File: config.mk
export PLATFORM = ihp-sg13g2
export DESIGN_NAME = uart_tx_arbiter
export DESIGN_NICKNAME = d
export VERILOG_FILES = /design/src/rtl/uart_pkg.sv /design/src/rtl/uart_rr_pick.sv /design/src/rtl/uart_tx_arbiter.sv
export SDC_FILE = /design/constraint.sdc
export NUM_CORES = 1
export LEC_CHECK = 0
export BUFFER_PORTS_ARGS = -buffer_cell sg13g2_buf_4
export CAP_MARGIN = 5
export CELL_PAD_IN_SITES_DETAIL_PLACEMENT = 2
export CELL_PAD_IN_SITES_GLOBAL_PLACEMENT = 2
export CORE_MARGIN = 24
export CORE_UTILIZATION = 39
export CTS_CLUSTER_DIAMETER = 100
export DETAILED_ROUTE_END_ITERATION = 10
export HOLD_SLACK_MARGIN = 0.08
export PLACE_DENSITY_LB_ADDON = 0.1
export SLEW_MARGIN = 0
export SYNTH_ARGS = -nofsm -noshare
export SYNTH_HDL_FRONTEND = slang
export SYNTH_HIERARCHICAL = 1
export SYNTH_SLANG_ARGS = --single-unit
File: constraint.sdc
create_clock -name internalclk -period 1.6 [get_ports internalclk]
set_input_delay 0 -clock internalclk [delete_from_list [all_inputs] [get_ports internalclk]]
set_output_delay 0 -clock internalclk [all_outputs]
set_load 0.05 [all_outputs]
File: src/rtl/uart_pkg.sv
// uart_pkg: shared FSM encoding, default sizing and clog2 helper for the UART TX arbiter.
package uart_pkg;
   localparam int NREQ_DEF = 4;
   localparam int DW_DEF   = 4;
   localparam int TMO_DEF  = 15;

   typedef enum logic [1:0] {
      IDLE      = 2'd0,
      LAUNCH    = 2'd1,
      WAIT_DONE = 2'd2,
      RECOVER   = 2'd3
   } state_t;

   function automatic int clog2(input int n);
      int r = 1;
      for (int i = 1; i < 32; i++) r = ((1 << i) < n) ? i + 1 : r;
      return r;
   endfunction
endpackage

File: src/rtl/uart_rr_pick.sv
// uart_rr_pick: combinational winner selection, first valid requester at or after ptr.
module uart_rr_pick #(
   parameter int N  = 4,
   parameter int IW = 2
) (
   input  logic [N-1:0]  valid,
   input  logic [IW-1:0] ptr,
   output logic [IW-1:0] win
);
   logic [N-1:0]  rot;
   logic [IW-1:0] off;
   logic [IW:0]   sum;

   always_comb begin
      rot = N'({valid, valid} >> ptr);
      off = '0;
      for (int k = N - 1; k >= 0; k--) off = rot[k] ? IW'(k) : off;
      sum = {1'b0, ptr} + {1'b0, off};
      win = (sum >= (IW+1)'(N)) ? IW'(sum - (IW+1)'(N)) : sum[IW-1:0];
   end
endmodule

File: src/rtl/uart_tx_arbiter.sv
// uart_tx_arbiter: shares one UART transmitter among NREQ requesters with a launch timeout.
// Define UART_ARB_ROUND_ROBIN_EN for round-robin arbitration; default is fixed priority.
module uart_tx_arbiter import uart_pkg::*; #(
   parameter  int NREQ = NREQ_DEF,
   parameter  int DW   = DW_DEF,
   parameter  int TMO  = TMO_DEF,
   localparam int IW   = clog2(NREQ)
) (
   input  logic              internalclk,
   input  logic              RESETN,
   input  logic [NREQ-1:0]   req_valid,
   input  logic [NREQ*DW-1:0] req_data,
   output logic [NREQ-1:0]   req_ready,
   output logic [NREQ-1:0]   req_done,
   output logic              tx_start,
   output logic [DW-1:0]     tx_din,
   input  logic              tx_busy,
   output logic [IW-1:0]     grant_id,
   output logic              active,
   output logic              err
);
   state_t        state;
   logic [7:0]    cnt;
   logic [IW-1:0] ptr;
   logic [IW-1:0] win;
   logic [DW-1:0] data_a [NREQ];

   for (genvar i = 0; i < NREQ; i++) begin : g_data
      assign data_a[i] = req_data[i*DW +: DW];
   end

   uart_rr_pick #(.N(NREQ), .IW(IW)) u_pick (
      .valid (req_valid),
      .ptr   (ptr),
      .win   (win)
   );

`ifdef UART_ARB_ROUND_ROBIN_EN
   logic [IW-1:0] nxt;
   assign nxt = (grant_id == IW'(NREQ - 1)) ? '0 : grant_id + 1'b1;
   // A timed-out requester is skipped when RECOVER hands back to IDLE.
   always_ff @(posedge internalclk or posedge RESETN)
      if (RESETN) ptr <= '0;
      else if ((state == WAIT_DONE && !tx_busy) || state == RECOVER) ptr <= nxt;
`else
   assign ptr = '0;
`endif

   assign active = (state != IDLE);

   always_ff @(posedge internalclk or posedge RESETN)
      if (RESETN) begin
         state     <= IDLE;
         tx_start  <= 1'b0;
         tx_din    <= '0;
         req_ready <= '0;
         req_done  <= '0;
         grant_id  <= '0;
         err       <= 1'b0;
         cnt       <= '0;
      end else begin
         req_ready <= '0;
         req_done  <= '0;
         err       <= 1'b0;
         case (state)
            IDLE: if (|req_valid && !tx_busy) begin
               state     <= LAUNCH;
               tx_start  <= 1'b1;
               tx_din    <= data_a[win];
               req_ready <= NREQ'(1) << win;
               grant_id  <= win;
               cnt       <= '0;
            end
            LAUNCH: if (tx_busy) begin
               state    <= WAIT_DONE;
               tx_start <= 1'b0;
            end else begin
               cnt <= (cnt == 8'(TMO)) ? cnt : cnt + 8'd1;
               if (cnt + 8'd1 >= 8'(TMO)) begin
                  state    <= RECOVER;
                  tx_start <= 1'b0;
                  err      <= 1'b1;
               end
            end
            WAIT_DONE: if (!tx_busy) begin
               state    <= IDLE;
               req_done <= NREQ'(1) << grant_id;
            end
            default: state <= IDLE;
         endcase
      end
endmodule

==> run_results.csv, run 1 <==
group,metric,value,unit
place,post-dp-hpwl,13.5,mm
route,drcViolationCount,0,
sta,drv_fanout,0,
power,power.density,529,nW/µm²
sta,rsz0062_at_grt,"no",
synth,syn_inst,378,
floorplan,die_h,176,µm
route,drt_wl_total,15.6,mm
power,p_comb_share,31.9,%
cts,postCtsHoldBufs,1,
critical_path,reg2reg_depth,5,
grt,grt_use_total,6.91,%
place,gp_congestion,0.570,
power,swShare,30.0,%
synth,synth_top_area_share,42.8,%
sta,hold_ws,0.101,ns
critical_path,worstPathRequired,1.71,ns
critical_path,arrival,1.38,ns
route,vias,3117,
cts,clkSinkCount,56,
critical_path,path_class,"in2reg",
finish,area_delta_synth_final,31.4,%
job,cap_violations,0,
power,power.switching,1340,µW
synth,synth_top_area_cell,"dfrbpq_1",
finish,final_nets,613,
cts,cts_tree,"done",
cts,cts_root_buf,"buf_4",
finish,fillers,1055,
critical_path,reg2reg_from,"state[1]",
finish,layout-drive-gt1-share,15.1,%
grt,use_metal3,10.1,%
floorplan,num_rows,33,
sta,max_freq,788,MHz
cts,htree_levels,3,
critical_path,slowest_delay,0.36,ns
grt,grt_max_degree,14,
route,avgRoutedWirePerCell,26.5,µm
floorplan,fp.dieW,176,µm
worst_hold_path,min_path_type,"in2async",
sta,drv_slew,0,
cts,numCtsBuffers,9,
synth,syn_area,6420,µm²
sta,hold_viol_final,0,
outcome,status,"complete, no violations",
power,p_int,3120,µW
critical_path,critPathBufInv,3,
grt,antenna_found_initial,0,
critical_path,cpLargestDelayFamily,"simple AND/OR/NAND/NOR gates",
power,ir_worst_vdd,4.39,mV
critical_path,slowest_stage,"dlygate4sd3_1",
route,drtAntennaViolNets,0,
critical_path,r2r_setup_slack,0.35,ns
floorplan,die-area,31100,µm²
route,via_per_inst,5.30,
grt,grt_pass1_wl,24.5,mm
sta,skew,0.00657,ns
synth,ys_ff_latch,56,
power,pwr-share-clk,11.0,%
floorplan,ios,70,
finish,mostFrequentLayoutCells,"130 x tielo, 79 x buf_4, 56 x dfrbpq_1",
floorplan,floorplan.initialDensity,40.1,%
grt,grt_pass1_vias,3471,
synth,yosysUniqueCellTypes,35,
critical_path,end_kind,"flip-flop",
route,drtPass1Iterations,4,
grt,busiest_layer,"Metal2",
critical_path,reg2reg_to,"grant_id[20]",
power,power.leakage,0.498,µW
sta,slew-limit-headroom,64.8,%
finish,final_common_cell,"tielo",
grt,grt_overflow_total,0,
synth,synth_area_leaders,"dfrbpq_1 43%, mux2_1 14%, nor2_1 5.1%, a21oi_1 3.5%, and4_1 3.4%",
sta,worst_slew_pin_slew,0.883,ns
sta,timing.final.crit_share,79.3,%
cts,clock_latency,0.24,ns
cts,cts_resized,0,
cts,clkTransAtPathRegs,0.05,ns
critical_path,path_cells,"dlygate4sd3_1, buf_4, buf_1, nor4_1, nand4_1, nor4_2, and4_1",
grt,grtUsagemetal2,18.5,%
sta,tns,0,ns
sta,layout_min_cycle_time,1.27,ns
grt,grt_use_metal4,0,%
critical_path,critPathLaunchType,"input pin",
synth,yosysWarnings,4,
power,seqPwrFrac,57.1,%
route,first_iter_violations,139,
floorplan,taps,0,
critical_path,path_max_fanout,7,
finish,n_antenna_cell,0,
synth,synth.avg_cell_area,17.0,µm²
cts,postCtsSetupBuffers,0,
cts,clockBufferDepth,2,
sta,setup_viol,0,
place,io_buffers,69,
floorplan,core-area,16000,µm²
synth,synth-seq-area-share,42.8,%
how the worst max path moves through the flow:
stage | slack [ns] | endpoint | start | cells past startpoint
global placement | 0.29 | tx_din[0] | req_valid[0] | 9
floorplan | 0.40 | tx_din[0] | req_valid[2] | 8
finish | 0.33 | req_done[2] | tx_busy | 7
global route | 0.26 | grant_id[14] | state[0] | 5
CTS | 0.33 | req_done[2] | tx_busy | 7
detailed placement | 0.21 | tx_din[2] | req_valid[1] | 8
routing by layer:
layer | wire length [µm] | vias to the layer above | part of all wire [%]
Metal5 | 0 | - | 0
Metal4 | 67 | 0 | 0.43
Metal3 | 6430 | 12 | 41
Metal2 | 9080 | 1387 | 58
Metal1 | - | 1718 | -
cell families (layout without fill, tap and decap cells):
logic type | after synthesis | in the layout | synth area share [%]
AOI/OAI and AO/OA | 50 | 50 | 7.77
buffers and inverters | 36 | 117 | 5.06
DFF | 56 | 56 | 42.8
muxes | 54 | 54 | 16.5
and+or+nand+nor | 179 | 179 | 27.3
other | 1 | 130 | 0.113
xor gates and xnor gates | 2 | 2 | 0.452
power by group through the flow:
stage	sequential (µW)	combinational [µW]	clock (µW)
floorplan	2990	441	0
global placement	2570	1390	0
detailed placement	2580	1410	0
CTS	2560	1420	499
global route	2590	1520	552
finish	2550	1420	490
per-stage QoR:
stage | setup slack (ns) | utilization (%) | total power, µW | instances | area [µm²]
floorplan | 0.396 | - | 3430 | 507 | 7350
global placement | 0.293 | 51.8 | 3960 | 578 | 8280
detailed placement | 0.206 | 51.8 | 3990 | 578 | 8280
CTS | 0.326 | 52.7 | 4470 | 588 | 8430
global route | 0.255 | 52.7 | 4660 | 588 | 8430
finish | 0.331 | 52.7 | 4460 | 588 | 8430
synthesized netlist by cell type (all sizes together):
cell / instances
a221oi: 3
nor4: 22
or4: 1
and4: 15
nand4: 9
nand2b: 11
nor3: 14
or3: 3
xor2: 1
nand3b: 5
buf: 16
dfrbpq: 56
nor2: 45
o21ai: 12
nor2b: 12
inv: 20
or2: 4
xnor2: 1
a22oi: 4
mux4: 4
nand2: 13
mux2: 50
tielo: 1
a21o: 6
a21oi: 25
and3: 3
nand3: 14
and2: 8
state kept, by name (all words and copies together), names as in the netlist:
| name | cells |
|---|---|
| grant_id | 32 |
| cnt | 8 |
| req_done | 4 |
| req_ready | 4 |
| tx_din | 4 |
| state | 2 |
| err | 1 |
| tx_start | 1 |
layout make-up:
| cell class | count | area [µm²] | area share [%] |
|---|---|---|---|
| inverters | 20 | 109 | 1.29 |
| tie cells | 130 | 943 | 11.2 |
| flip-flops and latches | 56 | 2740 | 32.6 |
| clock buffers | 9 | 131 | 1.55 |
| repair buffers | 88 | 1160 | 13.8 |
| multi-input cells | 285 | 3340 | 39.6 |
(Power assumes the default switching activity.)
==> inputs of run 2 (changes only) <==
--- a/config.mk
+++ b/config.mk
@@ -10,7 +10,7 @@
 export CELL_PAD_IN_SITES_DETAIL_PLACEMENT = 2
 export CELL_PAD_IN_SITES_GLOBAL_PLACEMENT = 2
 export CORE_MARGIN = 24
-export CORE_UTILIZATION = 39
+export CORE_UTILIZATION = 36
 export CTS_CLUSTER_DIAMETER = 100
 export DETAILED_ROUTE_END_ITERATION = 10
 export HOLD_SLACK_MARGIN = 0.08
==> constraint.sdc (replaced) <==
create_clock -name internalclk -period 1.07 [get_ports internalclk]
set_input_delay 0 -clock internalclk [delete_from_list [all_inputs] [get_ports internalclk]]
set_output_delay 0 -clock internalclk [all_outputs]
set_load 0.05 [all_outputs]
==> run 2 against run 1 <==
The run now ends with setup timing unresolved. First-iteration DRC count decreased by 12%. Power increased by 56%. Wire length increased by 15%. Non-clock buffer count increased by 57. Combinational power increased by 73%. Worst setup slack got worse by 0.36 ns. Core utilization increased by 0.054 points.
==> run_results.csv, run 2 (synthesized netlist as in run 1, its figures left out) <==
group,metric,value,unit
finish,n_antenna_cell,0,
sta,hold_ws,0.122,ns
cts,cts_tree,"done",
critical_path,arrival,1.21,ns
critical_path,reg2reg_from,"grant_id[11]",
outcome,violations,"setup timing",
finish,final_nets,670,
critical_path,critPathLaunchType,"flip-flop",
floorplan,die-area,32900,µm²
grt,grt_use_metal4,0,%
sta,rsz0062_at_grt,"yes",
grt,grtUsagemetal2,19.7,%
finish,fin_cells,645,
power,power.leakage,0.542,µW
cts,clockBufferDepth,2,
sta,max_freq,912,MHz
finish,mostFrequentLayoutCells,"130 x tielo, 80 x buf_4, 58 x buf_1",
power,ir_worst_vdd,16.7,mV
worst_hold_path,min_path_type,"in2reg",
floorplan,taps,0,
floorplan,die_h,181,µm
power,power.density,770,nW/µm²
cts,cts_root_buf,"buf_4",
finish,layout-drive-gt1-share,18.3,%
grt,antenna_found_initial,0,
floorplan,num_rows,34,
place,gp_congestion,0.556,
cts,clock_latency,0.24,ns
floorplan,ios,70,
critical_path,reg2reg_to,"req_done[2]",
cts,htree_levels,3,
place,io_buffers,69,
sta,worst_slack,-0.0267,ns
sta,drv_slew,0,
sta,hold_viol_final,0,
route,vias,3471,
floorplan,floorplan.initialDensity,37.4,%
outcome,status,"complete, but fails checks",
cts,numCtsBuffers,9,
sta,tns,-0.0931,ns
critical_path,path_max_fanout,4,
finish,area_delta_synth_final,41.1,%
route,drt_wl_total,18.0,mm
critical_path,path_class,"reg2reg",
job,cap_violations,0,
floorplan,core-area,17100,µm²
grt,grt_pass1_vias,3779,
finish,reg_top3,"grant_id x32, cnt x8",
route,drtAntennaViolNets,0,
floorplan,fp.dieW,181,µm
route,avgRoutedWirePerCell,27.8,µm
worst_hold_path,holdCritStartpoint,"req_data[7]",
route,drcViolationCount,0,
grt,grt_use_total,7.24,%
sta,worst_slew_pin_slew,0.903,ns
sta,drv_fanout,0,
place,dp_cells,626,
grt,grt_pass1_wl,27.4,mm
sta,skew,0.00649,ns
critical_path,r2r_setup_slack,-0.03,ns
place,place_ws,-0.136,ns
sta,setup_viol,4,
finish,top_register,"grant_id",
grt,busiest_layer,"Metal2",
critical_path,worstPathRequired,1.18,ns
finish,final_common_cell,"tielo",
route,first_iter_violations,122,
critical_path,reg2reg_depth,4,
sta,slew-limit-headroom,64.0,%
grt,use_metal3,10.4,%
sta,timing.final.crit_share,102,%
critical_path,startpoint,"grant_id[11]",
sta,layout_min_cycle_time,1.10,ns
cts,clkTransAtPathRegs,0.05,ns
route,drtPass1Iterations,4,
grt,grt_overflow_total,0,
route,via_per_inst,5.38,
critical_path,end_kind,"flip-flop",
critical_path,endpoint,"req_done[2]",
place,post-dp-hpwl,14.8,mm
cts,clkSinkCount,56,
grt,grt_max_degree,14,
finish,largest_register_ffs,32,
[run 2: what timing repair did]
action                     4_1_cts  5_1_grt
setup buffers                    2        6
hold buffers                     2        0
hold endpoints to repair         2        0
pin swaps                        7       11
setup endpoints to repair       16       28
gates resized for setup          7       15
[run 2: final cells by class]
type,instances,area [µm²]
Clock buffer,9,131
Fill cell,1129,8100
Inverter,20,111
Multi-Input combinational cell,285,3410
Sequential cell,56,2750
Tie cell,130,943
Timing Repair Buffer,145,1700
[run 2: worst min-delay path by stage]
stage,endpoint,slack (ns),cells after the start
finish,tx_din[3],0.12,3
global route,tx_din[2],0.10,3
CTS,state[1],0.1,4
detailed placement,state[0],0.17,2
global placement,state[0],0.16,2
floorplan,state[0],0.16,2
[run 2: metrics by stage]
step / util (%) / area, µm² / total power [µW]
after floorplan: - / 7360 / 5120
after global placement: 50.8 / 8720 / 6070
after detailed placement: 50.8 / 8720 / 6150
after CTS: 52.1 / 8940 / 6930
after global routing: 52.8 / 9050 / 7290
final: 52.8 / 9050 / 6970
[run 2: critical path, stage by stage (launching register included)]
cell and delay (ns):
dfrbpq_2 0.20, nor4_2 0.21, nand4_1 0.17, nor4_2 0.20
and4_1 0.20
[run 2: power breakdown]
group / switching [µW] / internal [µW]
Sequential: 274 / 3490
Clock: 437 / 311
Combinational: 1440 / 1020
Total: 2150 / 4820
[run 2: per-layer routing]
layer / part of all wire (%) / wire length [µm] / vias up
Metal4: 1.6 / 285 / 0
Metal1: - / - / 1835
Metal5: 0 / 0 / -
Metal2: 59 / 10600 / 1597
Metal3: 40 / 7120 / 39
==> inputs of run 3 (changes only) <==
--- a/config.mk
+++ b/config.mk
@@ -5,12 +5,13 @@
 export SDC_FILE = /design/constraint.sdc
 export NUM_CORES = 1
 export LEC_CHECK = 0
-export BUFFER_PORTS_ARGS = -buffer_cell sg13g2_buf_4
+export ABC_AREA = 1
+export BUFFER_PORTS_ARGS = -buffer_cell sg13g2_buf_2
 export CAP_MARGIN = 5
 export CELL_PAD_IN_SITES_DETAIL_PLACEMENT = 2
 export CELL_PAD_IN_SITES_GLOBAL_PLACEMENT = 2
 export CORE_MARGIN = 24
-export CORE_UTILIZATION = 36
+export CORE_UTILIZATION = 33
 export CTS_CLUSTER_DIAMETER = 100
 export DETAILED_ROUTE_END_ITERATION = 10
 export HOLD_SLACK_MARGIN = 0.08
==> run 3 against run 2 <==
Wire length down 5.3%. Non-clock buffer count up 15. Clock power down 2%. Area after synthesis down 2.5%. First-iteration DRC count up 6.6%. Final area down 5.7%. Sequential power up 13%. Hold slack worse by 0.028 ns. Final cell count up 8.5%. The run still ends with setup timing unresolved. Sequential share of layout area up 1.8 points. Worst setup slack worse by 0.12 ns. Clock skew down 0.0019 ns.
==> run_results.csv, run 3 <==
group,metric,value,unit
synth,synth.most_common_cell,"nand2_1",
worst_hold_path,hold_end,"tx_din[1]",
finish,reg_top3,"grant_id x32, cnt x8",
floorplan,die_h,186,µm
sta,worst_slack,-0.146,ns
synth,yosysUniqueCellTypes,28,
floorplan,taps,0,
route,drcViolationCount,0,
sta,slew-limit-headroom,90.2,%
floorplan,fp.dieW,186,µm
floorplan,ios,70,
grt,grt_pass1_vias,3892,
route,metal4_length,220,µm
route,drt_wl_total,17.0,mm
finish,area_delta_synth_final,36.5,%
critical_path,worstPathRequired,1.18,ns
route,drt-metal2-wl,9.45,mm
critical_path,reg2reg_from,"cnt[1]",
outcome,status,"complete, but fails checks",
cts,clkSinkCount,56,
critical_path,reg2reg_to,"cnt[5]",
finish,fillers,1271,
floorplan,core-area,18200,µm²
critical_path,slowest_stage,"dfrbpq_2",
sta,skew,0.00459,ns
place,place_ws,-0.392,ns
grt,grt_max_degree,29,
finish,postLayoutCellArea,8540,µm²
sta,max_freq,822,MHz
cts,htree_levels,3,
sta,drv_slew,0,
critical_path,cpLargestDelayFamily,"buffers and inverters",
critical_path,reg2reg_depth,12,
floorplan,die-area,34500,µm²
power,ir_worst_vdd,24.2,mV
outcome,violations,"setup timing",
power,power.switching,3020,µW
route,avgRoutedWirePerCell,24.3,µm
cts,cts_root_buf,"buf_4",
cts,cts_tree,"done",
route,first_iter_violations,130,
grt,grt_pass1_wl,26.3,mm
grt,grt_overflow_total,0,
critical_path,path_cells,"nand2_2, nor2_2, buf_1, buf_1, nand2_1, nand2b_1, nand2_1, buf_1, buf_1, buf_1, buf_1, o21ai_1",
sta,hold_ws,0.0940,ns
cts,clock_latency,0.23,ns
synth,synth_top_area_cell,"dfrbpq_1",
finish,final_nets,725,
grt,grt_use_total,6.65,%
cts,clockBufferDepth,2,
critical_path,critPathBufInv,6,
synth,synth_commonest_cells,"94 x nand2_1, 58 x inv_1, 56 x dfrbpq_1, 39 x a21oi_1, 38 x o21ai_1",
power,swShare,36.2,%
worst_hold_path,hold_path_depth,4,
worst_hold_path,min_path_type,"in2reg",
cts,clkTransAtPathRegs,0.05,ns
critical_path,arrival,1.33,ns
critical_path,r2r_setup_slack,-0.15,ns
synth,syn_area,6250,µm²
synth,synth_top_area_share,43.9,%
sta,timing.final.crit_share,114,%
floorplan,num_rows,35,
route,drtAntennaViolNets,0,
power,p_int,5330,µW
synth,synth_flop_cell,"dfrbpq_1",
power,p_total,8350,µW
place,io_buffers,69,
critical_path,cp_common_cell,"buf_1",
finish,layout-drive-gt1-share,21.6,%
critical_path,end_kind,"flip-flop",
power,pwr-share-clk,8.8,%
place,post-dp-hpwl,13.8,mm
sta,drv_fanout,0,
route,vias,3564,
sta,worst_slew_pin_slew,0.246,ns
place,dpl-instance-area,7960,µm²
finish,largest_register_ffs,32,
finish,top_register,"grant_id",
cts,numCtsBuffers,9,
sta,layout_min_cycle_time,1.22,ns
synth,yosysWarnings,4,
route,drtPass1Iterations,4,
synth,synth_area_leaders,"dfrbpq_1 44%, nand2_1 11%, a21oi_1 5.7%, o21ai_1 5.5%, mux2_1 5.2%",
finish,mostFrequentLayoutCells,"87 x tielo, 84 x nand2_1, 74 x buf_2",
finish,n_antenna_cell,0,
route,via_per_inst,5.09,
synth,ys_ff_latch,56,
sta,setup_viol,13,
critical_path,path_max_fanout,5,
sta,rsz0062_at_grt,"yes",
synth,synth-seq-area-share,43.9,%
critical_path,path_class,"reg2reg",
synth,synth.avg_cell_area,13.7,µm²
route,wl_metal3,7.34,mm
floorplan,floorplan.initialDensity,34.4,%
critical_path,slowest_delay,0.20,ns
power,power.density,978,nW/µm²
synth,syn_inst,455,
power,seqPwrFrac,51.1,%
power,power.leakage,0.622,µW
power,p_comb_share,40.1,%
finish,final_common_cell,"tielo",
worst_hold_path,holdCritStartpoint,"req_data[1]",
grt,antenna_found_initial,0,
sta,hold_viol_final,0,
critical_path,critPathLaunchType,"flip-flop",
job,cap_violations,0,
place,gp_congestion,0.517,
==> run 3: cell types whose count changed after synthesis, sizes merged, moves of 6 or more <==
cell and change:
a21oi +14, and2 -7, and4 -15, buf -6, inv +41, mux2 -32
nand2 +85, nand3 +15, nor3 -7, nor4 -8, o21ai +26
==> run 3: worst min-delay path, cell delays in order <==
cell     delay, ns
buf_2         0.06
nor2_1        0.03
o21ai_1       0.09
mux2_1        0.09
==> run 3: metrics by stage <==
| stage | setup TNS, ns | utilization, % | std cells |
|---|---|---|---|
| finish | -0.447 | 47.0 | 700 |
| global placement | -1.37 | 43.8 | 662 |
| CTS | -0.337 | 46.4 | 693 |
| floorplan | -0.0463 | - | 541 |
| detailed placement | -2.36 | 43.8 | 662 |
| global route | -2.16 | 47.0 | 700 |
==> run 3: kinds of logic after synthesis <==
kind of cell,share of synthesized area (%)
XOR/XNOR,1.39
multiplexers,5.22
other,0.116
AND/OR/NAND/NOR,30.5
buffers and inverters,7.34
flip-flops,43.9
AO/OA/AOI/OAI,11.6
==> run 3: worst max path at each step <==
stage | start | to | depth (start not counted)
floorplan | req_valid[1] | tx_din[0] | 13
global placement | req_valid[0] | tx_din[1] | 16
detailed placement | req_valid[0] | tx_din[1] | 16
CTS | cnt[0] | tx_start | 9
global route | cnt[0] | cnt[5] | 12
finish | cnt[1] | cnt[5] | 12
==> run 3: repair_timing <==
item	CTS	global route
setup buffers	19	7
endpoints found under the hold margin	11	1
hold buffers	4	1
gates resized for setup	27	11
setup endpoints to repair	18	23
pin swaps	19	16
==> run 3: routing by layer <==
layer | up-vias | part of all wire (%) | track usage, %
Metal1 | 1959 | - | -
Metal2 | 1577 | 56 | 17.5
Metal3 | 28 | 43 | 9.96
Metal4 | 0 | 1.3 | 0
Metal5 | - | 0 | 0
==> run 3: power by group through the flow <==
stage | combinational, µW | sequential, µW | clock [µW]
global route | 3590 | 4350 | 825
detailed placement | 3180 | 4270 | 0
finish | 3340 | 4270 | 735
CTS | 3310 | 4260 | 749
global placement | 3100 | 4250 | 0
floorplan | 989 | 5240 | 0
==> run 3: area by class of cell <==
cell class / count / area (µm²) / area share (%)
clock buffers: 9 / 131 / 1.53
inverters: 61 / 357 / 4.19
tie cells: 87 / 631 / 7.40
multi-input cells: 327 / 3180 / 37.3
repair buffers: 160 / 1480 / 17.4
flip-flops and latches: 56 / 2750 / 32.2
